$ cat src/rtl/uart_rx.sv
// UART receiver: recovers one WORD_SIZE-bit word per frame (start, data LSB
// first, stop) and hands it to a consumer through a one-entry valid/ready
// holding register. Stop-bit errors and dropped words are reported as pulses.
`timescale 1ns/1ps

module uart_rx #(
  parameter int WORD_SIZE   = 8,
  parameter int PULSE_WIDTH = 4
) (
  input  logic                 clk,
  input  logic                 rst,
  input  logic                 rx,
  input  logic                 rx_ready,
  output logic [WORD_SIZE-1:0] data_bits_rx,
  output logic                 rx_valid,
  output logic                 frame_err,
  output logic                 overrun,
  output logic                 busy
);

  localparam int CW = (PULSE_WIDTH > 1) ? $clog2(PULSE_WIDTH) : 1;
  localparam int BW = (WORD_SIZE > 1) ? $clog2(WORD_SIZE) : 1;
  localparam logic [CW-1:0] CYC_LAST  = CW'(PULSE_WIDTH - 1);
  localparam logic [CW-1:0] HALF_LAST = CW'(PULSE_WIDTH / 2 - 1);
  localparam logic [BW-1:0] BIT_LAST  = BW'(WORD_SIZE - 1);

  typedef enum logic [2:0] {
    IDLE,
    START,
    DATA,
    STOP,
    WAIT_IDLE
  } rxState_e;

  logic                 rxMeta_q;
  logic                 rxSync_q;
  rxState_e             state_q;
  logic [CW-1:0]        cyc_q;
  logic [BW-1:0]        bitIdx_q;
  logic [WORD_SIZE-1:0] shift_q;
  logic [WORD_SIZE-1:0] word_q;
  logic                 deliver_q;
  logic                 frameErr_q;

  logic [WORD_SIZE-1:0] holdData_q, holdData_d;
  logic                 holdValid_q, holdValid_d;
  logic                 overrun_q, overrun_d;

  // Two-flop synchronizer; the line idles high so both flops reset to 1.
  always_ff @(posedge clk or posedge rst) begin
    if (rst) begin
      rxMeta_q <= 1'b1;
      rxSync_q <= 1'b1;
    end else begin
      rxMeta_q <= rx;
      rxSync_q <= rxMeta_q;
    end
  end

  // Frame FSM: finds the start edge, samples each bit at its centre and
  // checks the stop bit; a finished good word is handed over via deliver_q.
  always_ff @(posedge clk or posedge rst) begin
    if (rst) begin
      state_q    <= IDLE;
      cyc_q      <= '0;
      bitIdx_q   <= '0;
      shift_q    <= '0;
      word_q     <= '0;
      deliver_q  <= 1'b0;
      frameErr_q <= 1'b0;
    end else begin
      deliver_q  <= 1'b0;
      frameErr_q <= 1'b0;
      case (state_q)
        IDLE: begin
          cyc_q <= '0;
          if (!rxSync_q) begin
            state_q <= START;
          end
        end
        START: begin
          if (cyc_q == HALF_LAST) begin
            cyc_q    <= '0;
            bitIdx_q <= '0;
            state_q  <= rxSync_q ? IDLE : DATA;
          end else begin
            cyc_q <= cyc_q + 1'b1;
          end
        end
        DATA: begin
          if (cyc_q == CYC_LAST) begin
            cyc_q   <= '0;
            shift_q <= {rxSync_q, shift_q[WORD_SIZE-1:1]};
            if (bitIdx_q == BIT_LAST) begin
              state_q <= STOP;
            end else begin
              bitIdx_q <= bitIdx_q + 1'b1;
            end
          end else begin
            cyc_q <= cyc_q + 1'b1;
          end
        end
        STOP: begin
          if (cyc_q == CYC_LAST) begin
            cyc_q <= '0;
            if (rxSync_q) begin
              word_q    <= shift_q;
              deliver_q <= 1'b1;
              state_q   <= IDLE;
            end else begin
              frameErr_q <= 1'b1;
              state_q    <= WAIT_IDLE;
            end
          end else begin
            cyc_q <= cyc_q + 1'b1;
          end
        end
        WAIT_IDLE: begin
          cyc_q <= '0;
          if (rxSync_q) begin
            state_q <= IDLE;
          end
        end
        default: begin
          state_q <= IDLE;
          cyc_q   <= '0;
        end
      endcase
    end
  end

  // Holding register next state: load when empty or being drained this
  // cycle, otherwise drop the new word and flag an overrun.
  always_comb begin
    holdData_d  = holdData_q;
    holdValid_d = holdValid_q;
    overrun_d   = 1'b0;
    if (deliver_q) begin
      if (!holdValid_q || rx_ready) begin
        holdData_d  = word_q;
        holdValid_d = 1'b1;
      end else begin
        overrun_d = 1'b1;
      end
    end else if (holdValid_q && rx_ready) begin
      holdValid_d = 1'b0;
    end
  end

  // Holding register state.
  always_ff @(posedge clk or posedge rst) begin
    if (rst) begin
      holdData_q  <= '0;
      holdValid_q <= 1'b0;
      overrun_q   <= 1'b0;
    end else begin
      holdData_q  <= holdData_d;
      holdValid_q <= holdValid_d;
      overrun_q   <= overrun_d;
    end
  end

  assign data_bits_rx = holdData_q;
  assign rx_valid     = holdValid_q;
  assign frame_err    = frameErr_q;
  assign overrun      = overrun_q;
  assign busy         = (state_q != IDLE);

endmodule

$ cat config.mk
export PLATFORM = ihp-sg13g2
export DESIGN_NAME = uart_rx
export DESIGN_NICKNAME = d
export VERILOG_FILES = /design/src/rtl/uart_rx.sv
export SDC_FILE = /design/constraint.sdc
export NUM_CORES = 1
export LEC_CHECK = 0
export BUFFER_PORTS_ARGS = -buffer_cell sg13g2_buf_1
export CAP_MARGIN = 20
export CORE_MARGIN = 25
export CORE_UTILIZATION = 40
export DETAILED_ROUTE_END_ITERATION = 10
export PLACE_DENSITY_LB_ADDON = 0.12
export REMOVE_ABC_BUFFERS = 1
export SETUP_SLACK_MARGIN = 0.02
export SLEW_MARGIN = 10
export SYNTH_ARGS = -nofsm -noshare
export SYNTH_HDL_FRONTEND = slang
export SYNTH_SLANG_ARGS = --single-unit
export TNS_END_PERCENT = 50
$ cat constraint.sdc
create_clock -name clk -period 1.02 [get_ports clk]
set_input_delay 0.204 -clock clk [delete_from_list [all_inputs] [get_ports clk]]
set_output_delay 0.204 -clock clk [all_outputs]
set_load 0.03 [all_outputs]
== Word-level counts from Yosys, hierarchy flattened ==
Cells that the tools add are included.

* Input bits: 4
* Register bits: 38
* Output and inout bits: 12

* Add/subtract/negate cells: 2
* Reduce and logical (&&, ||, !) cells: 14
* Equality and inequality tests: 15
* Mux-type cells: 27

{| class="wikitable"
|+ Operators by type and width
! operator !! number
|-
| two-way mux 3 bit || 10
|-
| one-hot mux 3 bit (5 select lines) || 1
|-
| inequality test 2 bit, second input constant || 7
|-
| two-way mux 1 bit || 11
|-
| == test 3 x 2 -> 1 bit, second input constant || 2
|-
| == test 3 bit, second input constant || 2
|-
| two-way mux 2 bit || 3
|-
| one-hot mux 3 bit (2 select lines) || 1
|-
| AND reduction 2 bit || 3
|-
| AND reduction 6 bit || 1
|-
| one-hot mux 2 bit (2 select lines) || 1
|-
| AND reduction 4 bit || 1
|-
| nonzero test 2 bit || 2
|-
| adder 3 x 1 -> 3 bit, second input constant || 1
|-
| == test 3 x 1 -> 1 bit, second input constant || 1
|-
| zero test 3 bit || 1
|-
| AND reduction 3 bit || 1
|-
| nonzero test 3 bit || 1
|-
| adder 2 x 1 -> 2 bit, second input constant || 1
|-
| == test 2 x 1 -> 1 bit, second input constant || 1
|-
| == test 2 bit, second input constant || 1
|-
| inequality test 2 x 1 -> 1 bit, second input constant || 1
|-
| OR reduction 2 bit || 1
|-
| logical AND 1 bit || 1
|-
| other kinds (2) || 2
|}

== Depth between registers and ports, before layout ==
Gate-level depths: netlist (run 1).

* Depth after elaboration: 4
* Depth in mapped cells: 5
* Gate-level depth less buffers: 4

== Worst setup path after synthesis (run 1) ==
OpenSTA, ideal clock, no wires.

* Path kind: register -> register
* Start: register cyc_q[0]
* End: register word_q[7]
* Required time: 898 ps
* Buffers on the path: 1
* Data arrival time: 824 ps
* Path slack: 74 ps
* Stages on the path, launching flop included: 6
* Cell sequence: dfrbpq_1 nand2_2 or4_1 nor2_2 buf_8 mux2_1

* Word-level cells in the longest chain between the ends: 2

{| class="wikitable"
|+ RTL lines
! what !! RTL line !! text
|-
| start: declaration || 38 || <nowiki>logic [CW-1:0] cyc_q;</nowiki>
|-
| start signal: assignment || 87 || <nowiki>cyc_q <= cyc_q + 1'b1;</nowiki>
|-
| start signal: assignment || 100 || <nowiki>cyc_q <= cyc_q + 1'b1;</nowiki>
|-
| start signal: assignment || 115 || <nowiki>cyc_q <= cyc_q + 1'b1;</nowiki>
|-
| == test 2 bit || 104 || <nowiki>if (cyc_q == CYC_LAST) begin</nowiki>
|-
| AND reduction 3 bit (no source line) || -- ||
|-
| end signal: assignment || 107 || <nowiki>word_q <= shift_q;</nowiki>
|-
| end: declaration || 41 || <nowiki>logic [WORD_SIZE-1:0] word_q;</nowiki>
|}

No other way between the ends.
A chain may end at the register's enable or synchronous reset.

== Worst setup path after layout (run 1) ==
* Start: register cyc_q[1]
* End: register word_q[1]

Same word-level chain as after synthesis.

==> impl_metrics.tcl, run 1 <==
set metrics [dict create \
    run_status "finished, final reports clean" \
    synthesis.yosys.warnings 1 \
    power.switching_fraction_pct 20.87 \
    clk-insertion-delay-late_ps 220 \
    placed_instances 144 \
    cts_hold_buf 0 \
    area_enclosed_by_the_die_boundary_sq_mm 0.01803 \
    tritoncts_num_sinks 38 \
    design.final.nets 162 \
    finalCriticalPeriod_ps 978.1 \
    drt-total-wl_mm 3.899 \
    crit-reg2reg-launch "cyc_q[1]" \
    hold_viol_final 0 \
    routedWlPerCell_um 24.68 \
    initial_utilization_pct 42.86 \
    hold_path_startpoint "rx" \
    finish.cell_count_without_fillers 158 \
    sequential_group_share_of_total_power_pct 64.3 \
    setup_violations 0 \
    final-max-slew-violation-count 0 \
    relSlewSlack_pct 91.62 \
    cp_data_arrival_time_ps 1080 \
    setup.worst_path.end_class "register" \
    cts-root-buf "sg13g2_buf_4" \
    kind_of_path_behind_the_tightest_hold_check "in2reg" \
    data_required_time_of_the_worst_path_ps 1130 \
    sum_of_overflow_across_all_layers_after_global_routing 0 \
    clock_tree_from_tritoncts "built" \
    rsz0062_at_grt "true" \
    leakagePower_uw 0.2270 \
    vias 921 \
    post_drt_via_cell_ratio 5.829 \
    timing.critical_path.from "cyc_q[1]" \
    antenna_cells_inserted 0 \
    first_global_vias 991 \
    pins_over_their_fanout_limit 0 \
    grt_pass1_wl_mm 6.177 \
    number_of_port_buffers 15 \
    die-width_um 134.3 \
    layout-drive-gt1-share_pct 18.99 \
    cts_max_level 3 \
    postSynthCellCount 118 \
    synth_area_per_cell_sq_um 24.08 \
    comb_power_share_pct 19.4 \
    drcViolationCount 0 \
    synth_top_cells_by_area "sg13g2_dfrbpq_1 (66%), sg13g2_mux2_1 (15%), sg13g2_buf_8 (2.5%)" \
    yosys_register_bits 38 \
    finalCoreUtilization_pct 49.01 \
    grt_usage_pct 3.271 \
    synthDominantAreaCellType "sg13g2_dfrbpq_1" \
    yosysSeqAreaShare_pct 65.52 \
    reported_max_cap_violation_count 0 \
    floorplan.tapcells 0 \
    fillerInstances 382 \
    dr.first_iter.drc_count 58 \
    max_freq_ghz 1.022 \
    drt_pre_antenna_iters 4 \
    grt_antenna_before_repair 0 \
    synth.lib_cells_used.distinct 24 \
    max_clock_buf_depth 2 \
    ir_drop_v 0.01074 \
    worstMarginPinSlew_ps 210.2 \
    design.portCount 16 \
    place_hpwl_mm 2.872 \
    finClkSkew_ps 3.939 \
    setup.worst_path.start_class "register" \
    areaGrowthSynthToFinish_pct 14.37 \
    clockPowerShare_pct 16.2 \
    power.density_cell_area_mw_per_mm2 1210 \
    worstSetupPathType "reg2reg" \
    placementRows 21 \
    gp_routability_congestion 0.4840 \
    cts.reportedPaths.clkPinSlew_ps 40 \
    post-route-period-util_pct 95.89 \
    yosysTopAreaCellShare_pct 65.52 \
    internal_power_uw 3111 \
    timing.critical_path.fanout_max 8 \
    tritoncts.num_buffers 9 \
    core_area_sq_mm 0.006630 \
    postRouteAntennaNets 0 \
    syn_std_cell_area_sq_mm 0.002841 \
    power_switching_uw 820.4 \
    die_h_um 134.3 \
    pin_count_of_the_biggest_net_entering_global_routing 9 \
]
==> power groups by stage <==
stage	logic [uW]	registers (uW)	clock network (uW)
floorplan	394	2590	0
global placement	650	2530	0
detailed placement	668	2540	0
CTS	698	2520	664
global route	841	2560	722
finish	764	2530	638
==> state kept, by name, summed over array words and instances, names as in the netlist, 2 cells and up <==
| signal | count |
|---|---|
| data_bits_rx | 8 |
| shift_q | 8 |
| word_q | 8 |
| bitIdx_q | 3 |
| state_q | 3 |
| cyc_q | 2 |
==> worst paths after layout <==
| kind | endpoint | slack (ps) | cells past startpoint |
|---|---|---|---|
| worst max-delay path | word_q[1] | 40 | 5 |
| min in group asynchronous | rxMeta_q | 340 | 2 |
| worst min register to register | rxSync_q | 200 | 0 |
| worst max register to register | word_q[1] | 40 | 5 |
| max in group asynchronous | data_bits_rx[3] | 400 | 3 |
| worst min-delay path | rxMeta_q | 80 | 2 |
==> cells by family after synthesis <==
| group | synth area share [%] |
|---|---|
| buffers and inverters | 4.470 |
| AND/OR/NAND/NOR | 10.41 |
| multiplexers | 14.69 |
| AO/OA/AOI/OAI | 4.916 |
| flip-flops | 65.52 |
==> cells in the mapped netlist <==
master / n
sg13g2_o21ai_1: 6
sg13g2_inv_1: 7
sg13g2_nand3b_1: 2
sg13g2_nand4_1: 1
sg13g2_nand3_1: 4
sg13g2_nor2b_1: 2
sg13g2_a21oi_1: 5
sg13g2_nand2_1: 5
sg13g2_and2_1: 1
sg13g2_dfrbpq_1: 38
sg13g2_or3_1: 1
sg13g2_nand2_2: 2
sg13g2_a221oi_1: 2
sg13g2_nor2_1: 7
sg13g2_inv_4: 1
sg13g2_a22oi_1: 1
sg13g2_buf_1: 1
sg13g2_or4_1: 1
sg13g2_nor2_2: 1
sg13g2_buf_8: 3
sg13g2_nor3_1: 1
sg13g2_nor4_2: 1
sg13g2_nand2b_1: 2
sg13g2_mux2_1: 23
==> layout by cell type (no fill, tap or decap), types with 5 or more instances in the layout <==
cell             synthesis  final
sg13g2_a21oi_1           5      5
sg13g2_buf_1             1     23
sg13g2_buf_2             0      5
sg13g2_buf_4             0      9
sg13g2_buf_8             3      5
sg13g2_dfrbpq_1         38     34
sg13g2_inv_1             7      9
sg13g2_mux2_1           23     23
sg13g2_nor2_1            7      6
sg13g2_o21ai_1           6      6
==> timing repair <==
action / CTS / global route
resized for setup: 7 / 7
setup buffers: 0 / 3
pin swaps: 0 / 4
endpoints found under the setup margin: 1 / 16
==> routing by layer <==
metal | up-vias | share of wire (%) | wire (um) | track usage [%]
Metal5 | - | 0 | 0 | 0
Metal4 | 0 | 0.23 | 9 | 0
Metal2 | 399 | 56 | 2167 | 8.245
Metal1 | 518 | - | - | -
Metal3 | 4 | 44 | 1722 | 5.185
==> critical path: stages (launching register included) <==
cell and delay [ps]:
sg13g2_dfrbpq_2 190, sg13g2_nand2_2 60, sg13g2_or4_1 240, sg13g2_nor2_2 100
sg13g2_buf_8 110, sg13g2_mux2_1 150
==> area by class of cell <==
cell class | instances | area, sq um | area share (%)
Timing Repair Buffer | 33 | 330.2 | 10.16
Inverter | 8 | 48.99 | 1.508
Clock buffer | 9 | 130.6 | 4.020
Multi-Input combinational cell | 68 | 860.0 | 26.47
Sequential cell | 38 | 1869 | 57.51
Clock inverter | 2 | 10.89 | 0.3350
==> stage by stage <==
| stage | setup slack [ps] | hold WS, ps | cell area (sq um) | TNS (ps) | total power, uW |
|---|---|---|---|---|---|
| after floorplan | -52.73 | 183.6 | 2763 | -2606 | 2988 |
| after global placement | 77.31 | 186.3 | 3021 | 0 | 3182 |
| after detailed placement | 45.85 | 186.2 | 3021 | 0 | 3207 |
| after CTS | 37.25 | 72.41 | 3193 | 0 | 3880 |
| after global routing | -11.22 | 71.69 | 3250 | -72.91 | 4124 |
| final | 41.95 | 84.37 | 3250 | 0 | 3931 |
Note: power is estimated with default switching activity, not from simulation.
==> run 2, diff against run 1 <==
Settings changed: ABC_AREA set to 1, ABC_CLOCK_PERIOD_IN_PS set to 1020.
==> impl_metrics.tcl, run 2 <==
set metrics [dict create \
    layout-drive-gt1-share_pct 15.24 \
    cts-root-buf "sg13g2_buf_4" \
    grt_pass1_wl_mm 6.717 \
    place_worst_setup_slack_ps 29.02 \
    run_status "finished, final reports clean" \
    cts_max_level 3 \
    vias 1166 \
    relSlewSlack_pct 91.36 \
    hold_viol_final 0 \
    synthDominantAreaCellType "sg13g2_dfrbpq_1" \
    synth_area_per_cell_sq_um 18.45 \
    postRouteAntennaNets 0 \
    rr_endpoint "state_q[2]" \
    worstHoldPathCells 2 \
    max_clock_buf_depth 2 \
    tritoncts_num_sinks 38 \
    rsz0062_at_grt "true" \
    gp_routability_congestion 0.4565 \
    post_drt_via_cell_ratio 5.552 \
    design.final.nets 214 \
    grt_antenna_before_repair 0 \
    clock_tree_from_tritoncts "built" \
    placed_instances 186 \
    ir_drop_v 0.004149 \
    finalSetupTns_ps 0 \
    yosysTopAreaCellShare_pct 63.06 \
    finalCriticalPeriod_ps 968.6 \
    worstMarginPinSlew_ps 216.5 \
    fillerInstances 419 \
    reported_max_cap_violation_count 0 \
    worst_slack_ps 51.40 \
    place_hpwl_mm 3.182 \
    core_area_sq_mm 0.007105 \
    leakagePower_uw 0.2458 \
    finClkSkew_ps 3.211 \
    yosys_register_bits 38 \
    drcViolationCount 0 \
    dr.first_iter.drc_count 45 \
    die_h_um 135.9 \
    yosysSeqAreaShare_pct 63.06 \
    synthSimpleGateAreaFrac_pct 19.12 \
    pin_count_of_the_biggest_net_entering_global_routing 9 \
    timing.critical_path.fanout_max 7 \
    final-max-slew-violation-count 0 \
    timing.critical_path.from "state_q[0]" \
    worst-r2r-setup-slack_ps 50 \
    postSynthCellCount 160 \
    worstSetupEndpoint "state_q[2]" \
    final_cell_mix "sg13g2_nand2_1 (36), sg13g2_dfrbpq_1 (35), sg13g2_buf_1 (35)" \
    synthTopCellsByCount "sg13g2_dfrbpq_1 (38), sg13g2_nand2_1 (37), sg13g2_inv_1 (19), sg13g2_o21ai_1 (17), sg13g2_nand3_1 (10)" \
    initial_utilization_pct 41.55 \
    synth.lib_cells_used.distinct 19 \
    synthFlopType "sg13g2_dfrbpq_1" \
    drt-total-wl_mm 4.276 \
    data_required_time_of_the_worst_path_ps 1130 \
    setup.worst_path.start_class "register" \
    drt_pre_antenna_iters 4 \
    synthesis.yosys.warnings 1 \
    worstSetupPathType "reg2reg" \
    grt_usage_pct 3.402 \
    main_combinational_cell_family_by_area_after_synthesis "simple AND/OR/NAND/NOR gates" \
    clk-insertion-delay-late_ps 220 \
    synth_mux_area_share_pct 4.917 \
    worstRegToRegCells 8 \
    setup.worst_path.end_class "register" \
    routedWlPerCell_um 20.36 \
    synthMostInstantiatedCell "sg13g2_dfrbpq_1" \
    cts.reportedPaths.clkPinSlew_ps 40 \
    finalCoreUtilization_pct 48.08 \
    syn_std_cell_area_sq_mm 0.002952 \
    floorplan.tapcells 0 \
    synth_compound_area_share_pct 5.592 \
    crit-reg2reg-launch "state_q[0]" \
    post-route-period-util_pct 94.96 \
    antenna_cells_inserted 0 \
    synth_top_cells_by_area "sg13g2_dfrbpq_1 (63%), sg13g2_nand2_1 (9.1%), sg13g2_o21ai_1 (5.2%)" \
    max_freq_ghz 1.032 \
    areaGrowthSynthToFinish_pct 15.73 \
    area_enclosed_by_the_die_boundary_sq_mm 0.01847 \
    design.portCount 16 \
    setup_violations 0 \
    synth_xor_xnor_area_share_pct 0.9834 \
    kind_of_path_behind_the_tightest_hold_check "in2reg" \
    leading_cell_type_in_the_layout_fill_and_taps_excluded "sg13g2_nand2_1" \
    finish.cell_count_without_fillers 210 \
    cp_data_arrival_time_ps 1080 \
    sum_of_overflow_across_all_layers_after_global_routing 0 \
    placementRows 22 \
    first_global_vias 1173 \
    pins_over_their_fanout_limit 0 \
    tritoncts.num_buffers 9 \
    number_of_port_buffers 15 \
    die-width_um 135.9 \
    power.density_cell_area_mw_per_mm2 1044 \
]
run 2: cell types whose count changed after synthesis, sizes merged, moves of 5 or more:
cell and delta:
nand2 +35, mux2 -15, inv +14, o21ai +11
nand3 +6, a21oi -5
run 2: logic make-up (layout without fill, tap and decap cells):
kind of cell           Yosys count  count (layout)
AO/OA/AOI/OAI                   18              18
AND/OR/NAND/NOR                 69              69
multiplexers                     8               8
flip-flops                      38              38
XOR/XNOR                         2               2
buffers and inverters           25              75
run 2: worst min-delay path by stage:
| stage | startpoint | end | slack [ps] |
|---|---|---|---|
| 2_1_floorplan | rxMeta_q | rxSync_q | 180 |
| 3_3_place_gp | rxMeta_q | rxSync_q | 180 |
| 3_5_place_dp | rxMeta_q | rxSync_q | 180 |
| 4_1_cts | rx | rxMeta_q | 80 |
| 5_1_grt | rx | rxMeta_q | 70 |
| 6_report | rx | rxMeta_q | 90 |
run 2: per-stage QoR:
step / hold slack (ps) / power, uW / instance area (sq um)
floorplan: 183.6 / 2684 / 2890
global placement: 185.0 / 2809 / 3152
detailed placement: 184.8 / 2821 / 3152
CTS: 75.76 / 3469 / 3299
global route: 68.49 / 3734 / 3417
finish: 86.92 / 3568 / 3417
run 2: area by class of cell:
cell class | count | area, sq um | area share (%)
clock buffer | 9 | 130.6 | 3.824
clock inverter | 2 | 10.89 | 0.3186
inverter | 22 | 128.8 | 3.771
multi-input combinational | 97 | 907.2 | 26.55
sequential | 38 | 1867 | 54.65
timing repair buffer | 42 | 372.0 | 10.89
run 2: per-layer routing:
| layer | up-vias | global-route usage, % | routed length, um |
|---|---|---|---|
| Metal1 | 638 | - | - |
| Metal2 | 506 | 7.913 | 2234 |
| Metal3 | 22 | 5.910 | 1921 |
| Metal4 | 0 | 0 | 120 |
| Metal5 | - | 0 | 0 |
run 2: worst max-delay path, stage by stage, from the launching register on:
cell and delay (ps):
sg13g2_dfrbpq_2 220, sg13g2_nor2_2 80, sg13g2_buf_1 80, sg13g2_nand3_1 40, sg13g2_nand2_1 100, sg13g2_nor2b_1 120
sg13g2_nand2_1 120, sg13g2_nand2_1 60, sg13g2_nand2_1 40
run 2: power breakdown:
| group | internal (uW) | switching [uW] |
|---|---|---|
| combinational | 268 | 372 |
| sequential | 2200 | 85.2 |
| clock | 328 | 313 |
run 2: timing repair:
action	in CTS	in global routing
setup endpoints to repair	2	22
hold buffers	0	0
setup buffers	0	13
pin swaps	0	5
resized for setup	3	7
==> run 3, diff against run 2 <==
Settings changed: BUFFER_PORTS_ARGS -buffer_cell sg13g2_buf_1 to -buffer_cell sg13g2_buf_2.
==> impl_metrics.tcl, run 3 (synthesis gave the netlist of run 2 again) <==
set metrics [dict create \
    run_status "finished, final reports clean" \
    gp_routability_congestion 0.4584 \
    max_freq_ghz 1.065 \
    postRouteAntennaNets 0 \
    grt_antenna_before_repair 0 \
    areaGrowthSynthToFinish_pct 13.83 \
    tritoncts.num_buffers 9 \
    kind_of_path_behind_the_tightest_hold_check "in2reg" \
    rsz0062_at_grt "true" \
    cp_data_arrival_time_ps 1030 \
    finClkSkew_ps 4.069 \
    die-width_um 135.9 \
    drcViolationCount 0 \
    finish.cell_count_without_fillers 201 \
    ir_drop_v 0.005937 \
    cts_hold_buf 0 \
    antenna_cells_inserted 0 \
    reported_max_cap_violation_count 0 \
    dr.first_iter.drc_count 65 \
    design.portCount 16 \
    fillerInstances 423 \
    grt_usage_pct 3.385 \
    grt_pass1_wl_mm 6.688 \
    floorplan.tapcells 0 \
    setup_violations 0 \
    initial_utilization_pct 41.55 \
    data_required_time_of_the_worst_path_ps 1110 \
    pin_count_of_the_biggest_net_entering_global_routing 9 \
    sum_of_overflow_across_all_layers_after_global_routing 0 \
    finalCoreUtilization_pct 47.29 \
    post-route-period-util_pct 92.09 \
    metal2_length_mm 2.202 \
    first_global_vias 1120 \
    clk-insertion-delay-late_ps 220 \
    timing.critical_path.fanout_max 8 \
    leakagePower_uw 0.2489 \
    final-max-slew-violation-count 0 \
    drt_pre_antenna_iters 4 \
    multi_input_area_sq_um 910.8 \
    place_hpwl_mm 3.117 \
    core_area_sq_mm 0.007105 \
    die_h_um 135.9 \
    post_drt_via_cell_ratio 5.448 \
    setup.worst_path.end_class "register" \
    layout-drive-gt1-share_pct 24.38 \
    final_cell_mix "sg13g2_nand2_1 (35), sg13g2_dfrbpq_1 (35), sg13g2_inv_1 (20)" \
    area_enclosed_by_the_die_boundary_sq_mm 0.01847 \
    cts.reportedPaths.clkPinSlew_ps 40 \
    setup.worst_path.start_class "register" \
    tritoncts_num_sinks 38 \
    wire_length_on_metal3_mm 1.911 \
    worstSetupPathType "reg2reg" \
    max_clock_buf_depth 2 \
    cts-root-buf "sg13g2_buf_4" \
    worstMarginPinSlew_ps 226.5 \
    design.final.nets 205 \
    finalCriticalPeriod_ps 939.3 \
    number_of_port_buffers 15 \
    placementRows 22 \
    routedWlPerCell_um 20.61 \
    seqCellArea_sq_mm 0.001867 \
    placed_instances 184 \
    vias 1095 \
    pins_over_their_fanout_limit 0 \
    metal4_length_um 29 \
    hold_viol_final 0 \
    power.density_cell_area_mw_per_mm2 1052 \
    drt-total-wl_mm 4.143 \
    relSlewSlack_pct 90.97 \
    cts_max_level 3 \
    finalSetupTns_ps 0 \
    clock_tree_from_tritoncts "built" \
]
==> run 3: changes by cell type in the layout (fill, tap and decap cells not counted) <==
cell,previous run,this run
sg13g2_buf_4,11,12
sg13g2_buf_2,2,18
sg13g2_buf_8,3,1
sg13g2_nand2_2,6,7
sg13g2_buf_1,35,11
sg13g2_inv_2,2,3
sg13g2_inv_1,21,20
sg13g2_nand2_1,36,35
==> run 3: area by class of cell <==
type                       count  share of cell area [%]
multi-input combinational     97                   27.11
timing repair buffer          33                   9.233
clock buffer                   9                   3.888
clock inverter                 2                  0.3240
sequential                    38                   55.56
inverter                      22                   3.888
==> run 3: routing by layer <==
layer,vias to the layer above,GRT usage (%),part of all wire [%]
Metal3,6,5.773,46
Metal4,0,0,0.70
Metal1,622,-,-
Metal2,467,8.015,53
Metal5,-,0,0
==> run 3: metrics by stage <==
| stage | total power, uW | worst slack [ps] | instance area [sq um] | hold slack (ps) |
|---|---|---|---|---|
| final | 3536 | 80.68 | 3360 | 88.77 |
| after global routing | 3708 | -32.00 | 3360 | 63.58 |
| after CTS | 3475 | 24.61 | 3280 | 80.51 |
| after detailed placement | 2822 | 22.49 | 3137 | 184.2 |
| after global placement | 2816 | 37.48 | 3137 | 183.9 |
| after floorplan | 2684 | -52.73 | 2890 | 183.6 |
==> run 3: what timing repair did <==
| item | CTS | global route |
|---|---|---|
| setup buffers | 0 | 6 |
| endpoints found under the setup margin | 1 | 21 |
| resized for setup | 1 | 11 |
| pin swaps | 0 | 4 |
==> run 3: power by group <==
part	switching, uW	internal [uW]
clock network	320	329
registers	76.7	2200
logic	367	243
==> run 3: critical path, cell delays in order, from the launching register on <==
cell	delay, ps
sg13g2_dfrbpq_2	210
sg13g2_inv_4	30
sg13g2_nor2_2	60
sg13g2_inv_2	40
sg13g2_nor2b_2	60
sg13g2_nand3_1	160
sg13g2_buf_4	140
sg13g2_o21ai_1	100
==> run 3: final timing paths <==
check	cells after the start	slack, ps	end	start
worst max-delay path	7	80	word_q[3]	state_q[1]
worst min-delay path	2	90	rxMeta_q	rx
worst max register to register	7	80	word_q[3]	state_q[1]
worst min register to register	0	190	rxSync_q	rxMeta_q
max in group asynchronous	3	450	word_q[6]	rst
min in group asynchronous	2	270	shift_q[6]	rst
